--- src/rtl/muldiv_seq.sv ---
// Iterative RV32M multiply/divide: radix-2 shift-add multiply, restoring divide, one bit per cycle.
// Optional MULDIV_EARLY_OUT_EN: special cases (div by zero, signed overflow, zero multiply) skip CALC.
module muldiv_seq #(
  parameter int XLEN  = 32,
  parameter int TAG_W = 5
) (
  input  logic             clk,
  input  logic             rst_n,
  input  logic             flush,
  input  logic             req_valid,
  output logic             req_ready,
  input  logic [2:0]       req_funct3,
  input  logic [XLEN-1:0]  req_rs1,
  input  logic [XLEN-1:0]  req_rs2,
  input  logic [TAG_W-1:0] req_tag,
  output logic             rsp_valid,
  input  logic             rsp_ready,
  output logic [XLEN-1:0]  rsp_result,
  output logic [TAG_W-1:0] rsp_tag,
  output logic             busy
);

  // state | meaning
  // IDLE  | waiting for a request, req_ready high unless flushing
  // CALC  | one multiply/divide iteration per edge, XLEN edges
  // FIX   | sign correction, field select, special-case override
  // DONE  | result held on rsp_* until rsp_ready
  typedef enum logic [1:0] {IDLE, CALC, FIX, DONE} state_t;

  localparam int CW = $clog2(XLEN);

  state_t            state_q, state_d;
  logic [CW-1:0]     cnt_q, cnt_d;
  logic [2:0]        f3_q, f3_d;
  logic [TAG_W-1:0]  tag_q, tag_d;
  logic [XLEN:0]     hi_q, hi_d;
  logic [XLEN-1:0]   lo_q, lo_d;
  logic [XLEN-1:0]   opb_q, opb_d;
  logic              neg_q, neg_d;
  logic              spec_q, spec_d;
  logic [XLEN-1:0]   spec_val_q, spec_val_d;
  logic [XLEN-1:0]   res_q, res_d;

  logic              accept;
  logic              a_signed, b_signed, sign_a, sign_b;
  logic [XLEN-1:0]   mag_a, mag_b;
  logic              div_zero, div_ovf, mul_zero, spec_in;
  logic [XLEN-1:0]   spec_val_in;
  logic [XLEN:0]     mul_sum, div_rsh, div_diff;
  logic [2*XLEN-1:0] prod, prod_s;
  logic [XLEN-1:0]   quo_s, rem_s;

  assign accept = req_valid && req_ready;

  // Request decode: operand magnitudes, result sign and special-case detection.
  always_comb begin
    a_signed    = (req_funct3 == 3'd1) || (req_funct3 == 3'd2) ||
                  (req_funct3 == 3'd4) || (req_funct3 == 3'd6);
    b_signed    = (req_funct3 == 3'd1) || (req_funct3 == 3'd4) || (req_funct3 == 3'd6);
    sign_a      = a_signed && req_rs1[XLEN-1];
    sign_b      = b_signed && req_rs2[XLEN-1];
    mag_a       = sign_a ? (~req_rs1 + 1'b1) : req_rs1;
    mag_b       = sign_b ? (~req_rs2 + 1'b1) : req_rs2;
    div_zero    = (req_rs2 == '0);
    div_ovf     = ((req_funct3 == 3'd4) || (req_funct3 == 3'd6)) &&
                  (req_rs1 == {1'b1, {(XLEN-1){1'b0}}}) && (req_rs2 == '1);
    mul_zero    = (req_rs1 == '0) || (req_rs2 == '0);
    spec_in     = 1'b0;
    spec_val_in = '0;
    if (!req_funct3[2]) begin
      spec_in = mul_zero;
    end else if (div_zero) begin
      spec_in     = 1'b1;
      spec_val_in = req_funct3[1] ? req_rs1 : '1;
    end else if (div_ovf) begin
      spec_in     = 1'b1;
      spec_val_in = req_funct3[1] ? '0 : {1'b1, {(XLEN-1){1'b0}}};
    end
  end

  // Iteration step and final correction.
  always_comb begin
    mul_sum  = {1'b0, hi_q[XLEN-1:0]} + (lo_q[0] ? {1'b0, opb_q} : '0);
    div_rsh  = {hi_q[XLEN-1:0], lo_q[XLEN-1]};
    div_diff = div_rsh - {1'b0, opb_q};
    prod     = {hi_q[XLEN-1:0], lo_q};
    prod_s   = neg_q ? (~prod + 1'b1) : prod;
    quo_s    = neg_q ? (~lo_q + 1'b1) : lo_q;
    rem_s    = neg_q ? (~hi_q[XLEN-1:0] + 1'b1) : hi_q[XLEN-1:0];
  end

  always_comb begin
    cnt_d      = cnt_q;
    f3_d       = f3_q;
    tag_d      = tag_q;
    hi_d       = hi_q;
    lo_d       = lo_q;
    opb_d      = opb_q;
    neg_d      = neg_q;
    spec_d     = spec_q;
    spec_val_d = spec_val_q;
    res_d      = res_q;
    if (accept) begin
      cnt_d      = '0;
      f3_d       = req_funct3;
      tag_d      = req_tag;
      hi_d       = '0;
      spec_d     = spec_in;
      spec_val_d = spec_val_in;
      if (!req_funct3[2]) begin
        lo_d  = mag_b;
        opb_d = mag_a;
        neg_d = sign_a ^ sign_b;
      end else begin
        lo_d  = mag_a;
        opb_d = mag_b;
        neg_d = req_funct3[1] ? sign_a : (sign_a ^ sign_b);
      end
    end else if (state_q == CALC) begin
      if (cnt_q != CW'(XLEN-1)) cnt_d = cnt_q + CW'(1);
      if (!f3_q[2]) begin
        hi_d = {1'b0, mul_sum[XLEN:1]};
        lo_d = {mul_sum[0], lo_q[XLEN-1:1]};
      end else if (!div_diff[XLEN]) begin
        hi_d = div_diff;
        lo_d = {lo_q[XLEN-2:0], 1'b1};
      end else begin
        hi_d = div_rsh;
        lo_d = {lo_q[XLEN-2:0], 1'b0};
      end
    end else if (state_q == FIX) begin
      if (spec_q)                res_d = spec_val_q;
      else if (f3_q == 3'd0)     res_d = prod_s[XLEN-1:0];
      else if (!f3_q[2])         res_d = prod_s[2*XLEN-1:XLEN];
      else if (!f3_q[1])         res_d = quo_s;
      else                       res_d = rem_s;
    end
  end

  always_comb begin
    state_d = state_q;
    if (flush) begin
      state_d = IDLE;
    end else begin
      case (state_q)
        IDLE: if (req_valid) begin
`ifdef MULDIV_EARLY_OUT_EN
          state_d = spec_in ? FIX : CALC;
`else
          state_d = CALC;
`endif
        end
        CALC: if (cnt_q == CW'(XLEN-1)) state_d = FIX;
        FIX:  state_d = DONE;
        DONE: if (rsp_ready) state_d = IDLE;
        default: state_d = IDLE;
      endcase
    end
  end

  always_comb begin
    req_ready  = (state_q == IDLE) && !flush;
    rsp_valid  = (state_q == DONE);
    busy       = (state_q != IDLE);
    rsp_result = res_q;
    rsp_tag    = tag_q;
  end

  always_ff @(posedge clk or negedge rst_n) begin
    if (!rst_n) begin
      state_q    <= IDLE;
      cnt_q      <= '0;
      f3_q       <= '0;
      tag_q      <= '0;
      hi_q       <= '0;
      lo_q       <= '0;
      opb_q      <= '0;
      neg_q      <= 1'b0;
      spec_q     <= 1'b0;
      spec_val_q <= '0;
      res_q      <= '0;
    end else begin
      state_q    <= state_d;
      cnt_q      <= cnt_d;
      f3_q       <= f3_d;
      tag_q      <= tag_d;
      hi_q       <= hi_d;
      lo_q       <= lo_d;
      opb_q      <= opb_d;
      neg_q      <= neg_d;
      spec_q     <= spec_d;
      spec_val_q <= spec_val_d;
      res_q      <= res_d;
    end
  end

endmodule
--- config.mk ---
export PLATFORM = ihp-sg13g2
export DESIGN_NAME = muldiv_seq
export DESIGN_NICKNAME = d
export VERILOG_FILES = /design/src/rtl/muldiv_seq.sv
export SDC_FILE = /design/constraint.sdc
export NUM_CORES = 1
export LEC_CHECK = 0
export BUFFER_PORTS_ARGS = -buffer_cell sg13g2_buf_1
export CAP_MARGIN = 20
export CORE_UTILIZATION = 60
export DETAILED_ROUTE_END_ITERATION = 8
export GPL_ROUTABILITY_DRIVEN = 0
export GPL_TIMING_DRIVEN = 0
export PLACE_DENSITY = 0.82
export SLEW_MARGIN = 20
export SYNTH_ARGS = -nofsm -noshare
export SYNTH_HDL_FRONTEND = slang
export SYNTH_SLANG_ARGS = --single-unit
--- constraint.sdc ---
create_clock -name clk -period 7.6 [get_ports clk]
set_input_delay 1.14 -clock clk [delete_from_list [all_inputs] [get_ports clk]]
set_output_delay 1.14 -clock clk [all_outputs]
set_load 0.05 [all_outputs]
After elaboration in Yosys (flattened, before gate mapping)
Cells that the tools add are included.
{ "totals": {"ff_bits": 177, "in_bits": 77, "out_inout_bits": 40, "wordCells": 103} }
{ "op_classes": {"n_addsub": 8, "n_eq_ne": 14, "mux": 38, "n_bitwise": 8, "n_reduce_logical": 24} }
{ "op_table": {"columns": ["cell", "n"], "rows": [
  ["$mux 32", 23],
  ["$add 32x1->32 const B", 4],
  ["$not 32->32", 4],
  ["$add 64x1->64 const B", 1],
  ["$eq 32x32->1 const B", 2],
  ["$logic_not 32->1", 2],
  ["$mux 64", 1],
  ["$not 64->64", 1],
  ["$add 32x32->33", 1],
  ["$sub 33x32->33", 1],
  ["$mux 5", 3],
  ["$mux 2", 4],
  ["$pmux 2 s4", 1],
  ["$logic_or 1x1->1", 7],
  ["$eq 3x3->1 const B", 2],
  ["$logic_and 1x1->1", 6],
  ["$mux 1", 6],
  ["$ne 3x2->1 const B", 2],
  ["$reduce_and 3->1", 2],
  ["$reduce_bool 2->1", 3],
  ["$add 5x1->5 const B", 1],
  ["$eq 5x5->1 const B", 1],
  ["$ne 5x5->1 const B", 1],
  ["$eq 2x2->1 const B", 2],
  ["10 further kinds", 11]
]} }

Logic depth before layout (Yosys ltp)
Gate-level depths: netlist (run 1).
{ "depth": {"depth_word": 8, "ltp_mapped": 21, "depth_no_buf": 14} }

Worst setup path before layout (run 1)
OpenSTA, ideal clock, no wires.
{ "synth_timing": {"kind": "input to register", "from": "in req_rs1[0]", "to": "reg opb_q[30]", "setup_ns": 0.126, "arrival_ns": 3.113, "required_ns": 7.474, "setup_slack_ns": 4.361, "path_stages": 19, "path_buffers": 5, "cell_sequence": "buf_4 or4_1 buf_2 nor4_2 nand4_1 buf_2 nor4_2 nand4_1 buf_2 nor3_2 nor2b_2 nand2b_1 or2_1 buf_4 o21ai_1 xor2_1 nor2_1 a21oi_1 o21ai_1"} }
{ "synth_via": {"elab_chain_cells": 4} }
{ "synth_rtl": {"columns": ["item", "line_no", "text"], "rows": [
  ["start: declaration", "13", "input logic [XLEN-1:0] req_rs1,"],
  ["$not 32->32", "62", "mag_a = sign_a ? (~req_rs1 + 1'b1) : req_rs1;"],
  ["$add 32x1->32", "62", null],
  ["$mux 32", "62", null],
  ["$mux 32", "110", "if (!req_funct3[2]) begin"],
  ["end signal: assignment", "189", "opb_q <= opb_d;"],
  ["end: declaration", "38", "logic [XLEN-1:0] opb_q, opb_d;"]
]} }
No other way between the ends.
A chain may end at the register's enable or synchronous reset.

Final worst setup path (run 1)
{ "layout_timing": {"from": "reg lo_q[0]", "to": "reg res_q[0], in the netlist rsp_result[0]"} }
{ "layout_via": {"elab_chain_cells": 7, "word_cells_on_any_way": 10, "classes_between": "add/sub (2); mux (6); bitwise (2)"} }
{ "layout_rtl": {"columns": ["item", "line_no", "text"], "rows": [
  ["start: declaration", "37", "logic [XLEN-1:0] lo_q, lo_d;"],
  ["start signal: assignment", "188", "lo_q <= lo_d;"],
  ["$not 32->32", "88", "quo_s = neg_q ? (~lo_q + 1'b1) : lo_q;"],
  ["$add 32x1->32", "88", null],
  ["$mux 32", "88", null],
  ["$mux 32", "135", "else if (!f3_q[1]) res_d = quo_s;"],
  ["$mux 32", "134", "else if (!f3_q[2]) res_d = prod_s[2*XLEN-1:XLEN];"],
  ["$mux 32 (*)", "133", "else if (f3_q == 3'd0) res_d = prod_s[XLEN-1:0];"],
  ["$mux 32 (*)", "132", "if (spec_q) res_d = spec_val_q;"],
  ["end signal: assignment", "193", "res_q <= res_d;"],
  ["end: declaration", "42", "logic [XLEN-1:0] res_q, res_d;"]
]} }
Every way passes the cells marked *; elsewhere a longest branch is shown, timed or not.

==> results.json, run 1 <==
{
  "status": "finished with violations",
  "violations": "max-fanout violations",
  "crit_fanout": 8,
  "fin_nets": 2866,
  "synth_cells": 2460,
  "fp.dieW_um": 261,
  "place_inst": 2738,
  "required_ns": 7.86,
  "finalCriticalPeriod_ns": 4.30,
  "start_util_pct": 60.9,
  "syn-cell-area_um2": 30600,
  "cp-start-kind": "flip-flop",
  "cts_tree": "built",
  "hold_path_class": "reg -> reg",
  "slowest_stage": "buf_1",
  "synthTopCellsByCount": "o21ai_1, nand2_1, buf_1",
  "synth-main-ff-cell": "dfrbpq_1",
  "root_buffer": "buf_8",
  "viasPerCell": 7.15,
  "cts_resized": 0,
  "postRouteAntennaNets": 0,
  "cts_sinks": 177,
  "irDropWorstVdd_mv": 2.81,
  "grt_setup_unrepaired": "no",
  "crit_path_end_kind": "flip-flop",
  "syn-num-nets": 2537,
  "cts_max_level": 5,
  "crit_family": "buffers and inverters",
  "place_area_um2": 32600,
  "synthTopCellsByArea": "dfrbpq_1, o21ai_1, xnor2_1",
  "postCtsSetupRepairBufs": 0,
  "drv_fanout": 1,
  "crit_arrival_ns": 4.55,
  "final_hold_viol_count": 0,
  "rows": 59,
  "drt_pass1_iterations": 7,
  "clkSlewWorstSetupHoldPaths_ns": 0.03,
  "min_period_over_period_pct": 56.5,
  "synth-seq-cells": 177,
  "grt_antenna_before_repair": 0,
  "synth_warnings": 1,
  "post-synth-top-count-cell": "o21ai_1",
  "route.vias.total": 20000,
  "die-area_um2": 68100,
  "synth-seq-area-share_pct": 28.3,
  "synth_area_leader_cell": "dfrbpq_1",
  "fmax_mhz": 233,
  "grt_overflow": 0,
  "fin_util_pct": 68.0,
  "portBuffers": 85,
  "crit_type": "reg -> reg",
  "die_h_um": 261,
  "stdcell_area_um2": 34200,
  "drc": 0,
  "slew_violations": 0,
  "grt_pass1_vias": 18300,
  "grt_max_degree": 17,
  "tightest_slew_ns": 0.518,
  "detail_route.wl_per_cell_um": 32.3,
  "routed_wl_um": 90600,
  "grt_pass1_wl_um": 134000,
  "dr.first_iter.drc_count": 2196,
  "synth_cell_type_count": 39,
  "setup_tns_ns": 0,
  "coreArea_um2": 50300,
  "slew_headroom_pct": 79.3,
  "drv_cap": 0,
  "crit_top_cell": "buf_1",
  "cts_buffers": 49,
  "grt_usage_pct": 17.1,
  "avgSynthCellArea_um2": 12.5,
  "cp_num_buf_inv": 17,
  "ioPinCount": 117,
  "critPathMaxStageDelay_ns": 0.30,
  "final_cells": 2802,
  "worstPathCellList": "buf_8, buf_16, buf_1, buf_8, buf_1, buf_8, buf_1, buf_1, buf_1, buf_1, buf_1, buf_1, buf_1, buf_1, buf_1, buf_2, buf_1, o21ai_1, nor2_1, o21ai_1, nand3_1",
  "yosysTopAreaCellShare_pct": 28.3,
  "clock_latency_ns": 0.38,
  "antennaDiodeCount": 0,
  "setup_viol": 0,
  "leakage_uw": 1.20,
  "nWellTaps": 0,
  "drive_above_1_share_pct": 5.89,
  "clock-skew-final_ns": 0.0115,
  "area_delta_synth_final_pct": 11.8,
  "clock_path_buffers": 3,
  "power_density_nw_per_um2": 139,
  "cts_hold_buf": 0,
  "hpwl_um": 73400
}
## layout make-up
class | count | area [µm²]
plain buffers | 325 | 2860
clock buffers | 49 | 1500
clock inverters | 15 | 81.6
fillers | 2542 | 16100
inverters | 76 | 417
multi-input cells | 1882 | 18700
flip-flops and latches | 177 | 8670
repair buffers | 278 | 2020
## worst paths after layout
| kind | from | endpoint | slack [ns] | depth (start not counted) |
|---|---|---|---|---|
| worst max register to register | lo_q[0] | rsp_result[0] | 3.31 | 21 |
| worst max-delay path | lo_q[0] | rsp_result[0] | 3.31 | 21 |
| worst min-delay path | spec_val_q[13] | spec_val_q[13] | 0.29 | 2 |
| worst min register to register | spec_val_q[13] | spec_val_q[13] | 0.29 | 2 |
| max in group asynchronous | rst_n | spec_val_q[21] | 5.48 | 5 |
| min in group asynchronous | rst_n | f3_q[2] | 1.27 | 2 |
## cell usage in the layout (no fill, tap or decap), types with 3 or more instances in the layout
cell type,count
or4_1,12
a22oi_1,67
mux2_1,35
nor3_2,5
nand3b_1,10
nor4_1,23
a21oi_2,5
buf_8,46
or3_1,9
nand2_1,295
a21o_1,41
or2_1,34
xnor2_1,176
xor2_1,60
nor2_1,232
a21oi_1,186
nor2b_1,55
and3_1,13
buf_4,23
buf_2,49
and2_1,56
and4_1,4
buf_16,17
nand3_1,63
nor4_2,9
nand4_1,26
a221oi_1,33
inv_1,89
o21ai_1,341
nand2b_2,3
dfrbpq_1,177
nand2b_1,51
buf_1,517
nor3_1,32
## flip-flops by register name, summed over array words and instances (netlist names)
name        flops
hi_q           32
state_q         2
rsp_tag         5
opb_q          32
spec_q          1
cnt_q           5
spec_val_q     32
lo_q           32
rsp_result     32
neg_q           1
f3_q            3
## kinds of logic (layout without fill, tap and decap cells)
logic type                count (synthesis)  count (layout)  share of synthesized area (%)
AOI/OAI and AO/OA                       674             674                           21.5
muxes                                    35              35                           2.07
DFF                                     177             177                           28.3
xor gates and xnor gates                236             236                           11.2
buffers and inverters                   401             743                           10.7
and+or+nand+nor                         937             937                           26.2
## power breakdown
part           internal [µW]  switching, µW  total (µW)
Clock                    632            346         978
Sequential              1490           33.9        1530
Combinational            839           1420        2250
## routing by layer
layer	GRT usage [%]	wire (µm)	up-vias	part of all wire (%)
Metal3	25.6	38300	1658	42
Metal5	0.0807	610	-	0.67
Metal4	3.91	14300	70	16
Metal2	40.9	37300	9270	41
Metal1	-	-	9048	-
## worst reg2reg max path, delay by kind of cell, from the launching register on
kind                   cells  stage delay [ns]
AO/OA/AOI/OAI              2             0.27
AND/OR/NAND/NOR            2             0.15
flip-flops                 1             0.19
buffers and inverters     17             3.57
## per-stage QoR
stage / power (µW) / hold WS (ns) / setup slack (ns)
5_1_grt: 4970 / 0.307 / 3.00
2_1_floorplan: 3090 / 0.260 / 4.36
3_5_place_dp: 3700 / 0.274 / 3.35
6_report: 4760 / 0.292 / 3.31
4_1_cts: 4680 / 0.291 / 3.33
3_3_place_gp: 3560 / 0.274 / 1.93
No activity file was read; power rests on OpenSTA's default activity.
==> run 2: changes to the inputs <==
Settings changed: ABC_AREA set to 1, CORE_UTILIZATION 60 to 57, PLACE_DENSITY 0.82 to 0.81.
Clock period 7.6 ns to 3.7 ns, I/O delays scaled along.
==> results.json, run 2 <==
{
  "clkSlewWorstSetupHoldPaths_ns": 0.04,
  "grt_overflow": 0,
  "pwr-share-comb_pct": 56.2,
  "slew_headroom_pct": 81.2,
  "grt_antenna_before_repair": 0,
  "power.internal_uw": 7590,
  "required_ns": 3.96,
  "fillCellCount": 2552,
  "status": "finished with violations",
  "rows": 60,
  "detail_route.wl_per_cell_um": 32.5,
  "synth_cell_type_count": 39,
  "r2r_setup_slack_ns": -0.25,
  "final_cells": 2971,
  "hold-path-cell-count": 2,
  "cts_buffers": 49,
  "fp.dieW_um": 266,
  "place_area_um2": 32400,
  "violations": "max-fanout violations, negative setup slack",
  "postRouteAntennaNets": 0,
  "cts_max_level": 5,
  "power_switching_uw": 5490,
  "wl_metal4_um": 16800,
  "start_util_pct": 58.2,
  "cp-startpoint": "lo_q[0]",
  "leakage_uw": 1.29,
  "clock-skew-final_ns": 0.0146,
  "reg2regPathDepth": 44,
  "mostFrequentLayoutCells": "buf_1, nand2_1, o21ai_1",
  "cp-start-kind": "flip-flop",
  "drc": 0,
  "dr.first_iter.drc_count": 2627,
  "crit_fanout": 8,
  "cts_sinks": 177,
  "route.metal3.wl_um": 39200,
  "grt_max_degree": 17,
  "clock_path_buffers": 3,
  "r2r-start": "lo_q[0]",
  "avgSynthCellArea_um2": 12.6,
  "min_period_over_period_pct": 107,
  "routed_wl_um": 96700,
  "viasPerCell": 6.92,
  "power_density_nw_per_um2": 360,
  "crit_arrival_ns": 4.20,
  "p_sw_share_pct": 42.0,
  "seqPwrFrac_pct": 28.4,
  "drv_cap": 0,
  "finalCriticalPeriod_ns": 3.95,
  "drive_above_1_share_pct": 15.5,
  "crit_path_end_kind": "flip-flop",
  "r2r-end": "rsp_result[6]",
  "pwr-share-clk_pct": 15.4,
  "stdcell_area_um2": 36300,
  "grt_pass1_vias": 18400,
  "whs_endpoint": "rsp_result[20]",
  "setup_viol": 25,
  "fmax_mhz": 253,
  "synthTopCellsByCount": "nand2_1, o21ai_1, nor2_1",
  "die-area_um2": 70800,
  "final_common_cell": "buf_1",
  "drt_pass1_iterations": 5,
  "wl_metal2_um": 39100,
  "yosysTopAreaCellShare_pct": 28.5,
  "post-synth-top-count-cell": "nand2_1",
  "cts_hold_buf": 0,
  "fin_nets": 3035,
  "final_hold_viol_count": 0,
  "place_inst": 2688,
  "setup_tns_ns": -1.96,
  "synth-seq-area-share_pct": 28.5,
  "route.vias.total": 20600,
  "synth_cells": 2425,
  "critPathMaxStageDelay_ns": 0.23,
  "hold_path_class": "reg -> reg",
  "crit_top_cell": "nor2_2",
  "synth-seq-cells": 177,
  "portBuffers": 106,
  "crit_type": "reg -> reg",
  "cts_tree": "built",
  "area_delta_synth_final_pct": 19.3,
  "slowest_stage": "nand3_1",
  "slew_violations": 0,
  "hold_start": "rsp_result[20]",
  "irDropWorstVdd_mv": 11.8,
  "worst_slack_ns": -0.246,
  "synthTopCellsByArea": "dfrbpq_1, o21ai_1, nand2_1",
  "drv_fanout": 1,
  "root_buffer": "buf_8",
  "syn-cell-area_um2": 30500,
  "grt_setup_unrepaired": "yes",
  "tightest_slew_ns": 0.471,
  "antennaDiodeCount": 0,
  "die_h_um": 266,
  "grt_usage_pct": 17.2,
  "coreArea_um2": 52400,
  "nWellTaps": 0,
  "syn-num-nets": 2502,
  "clock_latency_ns": 0.38,
  "synth_warnings": 1,
  "synth-main-ff-cell": "dfrbpq_1",
  "fin_util_pct": 69.4,
  "ioPinCount": 117,
  "grt_pass1_wl_um": 137000,
  "synth_area_leader_cell": "dfrbpq_1",
  "hpwl_um": 74100
}
==> run 2: cell type report <==
| class | instances | area (µm²) | share of cell area [%] |
|---|---|---|---|
| inverters | 243 | 1580 | 4.35 |
| flip-flops and latches | 177 | 8680 | 23.9 |
| multi-input cells | 1812 | 17100 | 46.9 |
| clock buffers | 49 | 1500 | 4.14 |
| clock inverters | 15 | 81.6 | 0.225 |
| plain buffers | 192 | 3470 | 9.54 |
| repair buffers | 483 | 3980 | 10.9 |
==> run 2: worst max-delay path, delay by kind of cell (launching register included) <==
family	cells	cell delay, ns
and+or+nand+nor	27	2.47
DFF	1	0.20
buffers and inverters	15	0.91
AOI/OAI and AO/OA	2	0.27
==> run 2: timing repair <==
| action | CTS | global route |
|---|---|---|
| pin swaps | 18 | 82 |
| gates resized for setup | 30 | 122 |
| setup endpoints to repair | 67 | 101 |
| setup buffers | 127 | 135 |
==> run 2: metrics by stage <==
step | hold WS, ns | setup WS, ns | power (µW)
2_1_floorplan | 0.265 | 0.328 | 8180
3_3_place_gp | 0.280 | -1.37 | 9670
4_1_cts | 0.288 | -0.272 | 12300
5_1_grt | 0.297 | -0.377 | 13600
6_report | 0.289 | -0.246 | 13100
3_5_place_dp | 0.281 | -0.921 | 9980
==> run 2: logic make-up (layout without fill, tap and decap cells) <==
logic type | after synthesis | in the layout | synth area share, %
xor gates and xnor gates | 136 | 136 | 6.48
DFF | 177 | 177 | 28.5
buffers and inverters | 436 | 982 | 16.5
AOI/OAI and AO/OA | 643 | 643 | 20.2
and+or+nand+nor | 1028 | 1028 | 28.0
muxes | 5 | 5 | 0.298
==> run 2: per-layer routing <==
metal | GRT usage (%) | vias up | part of all wire, %
Metal5 | 0.261 | - | 1.6
Metal4 | 4.55 | 164 | 17
Metal1 | - | 9215 | -
Metal2 | 39.5 | 9246 | 40
Metal3 | 26.1 | 1938 | 41
==> run 2: power by group through the flow <==
| stage | Sequential, µW | Clock, µW | Combinational [µW] |
|---|---|---|---|
| after CTS | 3700 | 1990 | 6630 |
| after floorplan | 3900 | 0 | 4280 |
| final | 3710 | 2010 | 7350 |
| after detailed placement | 3720 | 0 | 6260 |
| after global placement | 3750 | 0 | 5920 |
| after global routing | 3750 | 2080 | 7800 |
==> run 2: how the worst max path moves through the flow <==
stage                     end  slack, ns  depth (start not counted)
5_1_grt         rsp_result[6]      -0.38                         44
3_5_place_dp    rsp_result[6]      -0.92                         43
6_report        rsp_result[6]      -0.25                         44
4_1_cts        rsp_result[23]      -0.27                         55
3_3_place_gp         hi_q[10]      -1.37                          1
2_1_floorplan        lo_q[30]       0.33                         40
==> run 3: changes to the inputs <==
Clock period 3.7 ns to 3.3 ns, I/O delays scaled along.
==> results.json, run 3 (synthesized netlist as in run 2, its figures left out) <==
{
  "status": "finished with violations",
  "violations": "design-rule violations, max-fanout violations, negative setup slack",
  "portBuffers": 106,
  "cts_max_level": 5,
  "ioPinCount": 117,
  "cts_sinks": 177,
  "root_buffer": "buf_8",
  "r2r-end": "rsp_result[3]",
  "clkSlewWorstSetupHoldPaths_ns": 0.04,
  "dr.first_iter.drc_count": 3623,
  "p_sw_share_pct": 44.1,
  "cp-start-kind": "flip-flop",
  "coreArea_um2": 52400,
  "worst_slack_ns": -1.29,
  "place_inst": 2689,
  "detail_route.wl_per_cell_um": 37.2,
  "clock_path_buffers": 3,
  "final_common_cell": "buf_1",
  "finalCriticalPeriod_ns": 4.59,
  "final_hold_viol_count": 0,
  "r2r-start": "lo_q[0]",
  "route.vias.total": 23800,
  "grt_antenna_before_repair": 0,
  "die_h_um": 266,
  "mostFrequentLayoutCells": "buf_1, nand2_1, o21ai_1",
  "fin_nets": 3239,
  "viasPerCell": 7.50,
  "postRouteAntennaNets": 0,
  "drc": 1,
  "power_switching_uw": 6820,
  "whs_endpoint": "state_q[1]",
  "place_area_um2": 32400,
  "power_density_nw_per_um2": 405,
  "setup_viol": 101,
  "slew_violations": 0,
  "hpwl_um": 74400,
  "power.internal_uw": 8650,
  "stdcell_area_um2": 38200,
  "slew_headroom_pct": 80.7,
  "slowest_stage": "dfrbpq_2",
  "min_period_over_period_pct": 139,
  "seqPwrFrac_pct": 27.3,
  "drt_pass1_iterations": 9,
  "crit_type": "reg -> reg",
  "critPathMaxStageDelay_ns": 0.25,
  "fin_hold_ws_ns": 0.232,
  "crit_top_cell": "buf_1",
  "irDropWorstVdd_mv": 21.6,
  "pwr-share-clk_pct": 14.9,
  "crit_path_end_kind": "flip-flop",
  "drv_fanout": 1,
  "cts_tree": "built",
  "clock-skew-final_ns": 0.0600,
  "cts_buffers": 49,
  "grt_overflow": 0,
  "start_util_pct": 58.2,
  "grt_max_degree": 17,
  "fmax_mhz": 218,
  "required_ns": 3.58,
  "fin_util_pct": 72.9,
  "grt_pass1_vias": 20400,
  "drv_cap": 0,
  "die-area_um2": 70800,
  "grt_usage_pct": 20.1,
  "rows": 60,
  "crit_fanout": 2,
  "drive_above_1_share_pct": 15.6,
  "final_cells": 3175,
  "crit_arrival_ns": 4.87,
  "r2r_setup_slack_ns": -1.29,
  "routed_wl_um": 118000,
  "pwr-share-comb_pct": 57.7,
  "tightest_slew_ns": 0.483,
  "grt_pass1_wl_um": 158000,
  "area_delta_synth_final_pct": 25.3,
  "hold_start": "flush",
  "fp.dieW_um": 266,
  "antennaDiodeCount": 0,
  "clock_latency_ns": 0.43,
  "hold_path_class": "in -> reg",
  "grt_setup_unrepaired": "yes",
  "leakage_uw": 1.24,
  "cts_hold_buf": 0,
  "reg2regPathDepth": 45,
  "hold-path-cell-count": 2,
  "nWellTaps": 0
}
-- run 3: cell count changes in the layout (fill, tap and decap cells not counted), moves of 8 or more --
cell     delta
buf_1     +191
a21oi_1    -14
buf_8       +8
a21oi_2    +14
-- run 3: cell type report --
| cell class | count | area (µm²) |
|---|---|---|
| multi-input cells | 1812 | 17100 |
| fillers | 2251 | 14200 |
| flip-flops and latches | 177 | 8680 |
| repair buffers | 689 | 5800 |
| plain buffers | 190 | 3370 |
| inverters | 243 | 1580 |
| clock buffers | 49 | 1500 |
| clock inverters | 15 | 81.6 |
-- run 3: how the worst max path moves through the flow --
stage               slack (ns)             to  cells after the start  startpoint
detailed placement       -1.29  rsp_result[6]                     43     lo_q[0]
floorplan                0.004  spec_val_q[0]                     38  req_rs2[2]
finish                   -1.29  rsp_result[3]                     45     lo_q[0]
global route             -1.21  rsp_result[3]                     45     lo_q[0]
CTS                      -0.69  rsp_result[9]                     57     lo_q[0]
global placement         -1.73       hi_q[10]                      1       rst_n
-- run 3: layer usage --
layer   vias to the layer above  wire, µm  GRT usage [%]
Metal1                     9617         -              -
Metal2                    10400     43100           45.7
Metal3                     3070     41800           27.3
Metal4                      692     28100           9.00
Metal5                        -      5070          0.951
-- run 3: per-stage QoR --
| step | total power [µW] | worst slack (ns) | setup TNS [ns] |
|---|---|---|---|
| 6_report | 15500 | -1.29 | -51.95 |
| 5_1_grt | 15900 | -1.21 | -66.53 |
| 4_1_cts | 13900 | -0.691 | -23.75 |
| 3_5_place_dp | 11200 | -1.29 | -68.21 |
| 3_3_place_gp | 10800 | -1.73 | -307.95 |
| 2_1_floorplan | 9170 | 0.00360 | 0 |
-- run 3: power by group through the flow --
stage / Sequential, µW / Clock [µW] / Combinational (µW)
floorplan: 4370 / 0 / 4790
global placement: 4200 / 0 / 6640
detailed placement: 4170 / 0 / 7020
CTS: 4160 / 2240 / 7470
global route: 4250 / 2370 / 9240
finish: 4230 / 2310 / 8930
-- run 3: what timing repair did --
action / in CTS / in global routing
resized for setup: 91 / 122
pin swaps: 35 / 91
setup endpoints to repair: 99 / 110
setup buffers: 341 / 185
-- run 3: worst max-delay path: cells and delay by family, from the launching register on --
family / cells / cell delay (ns)
DFF: 1 / 0.25
buffers and inverters: 37 / 3.35
and+or+nand+nor: 5 / 0.49
AOI/OAI and AO/OA: 3 / 0.32
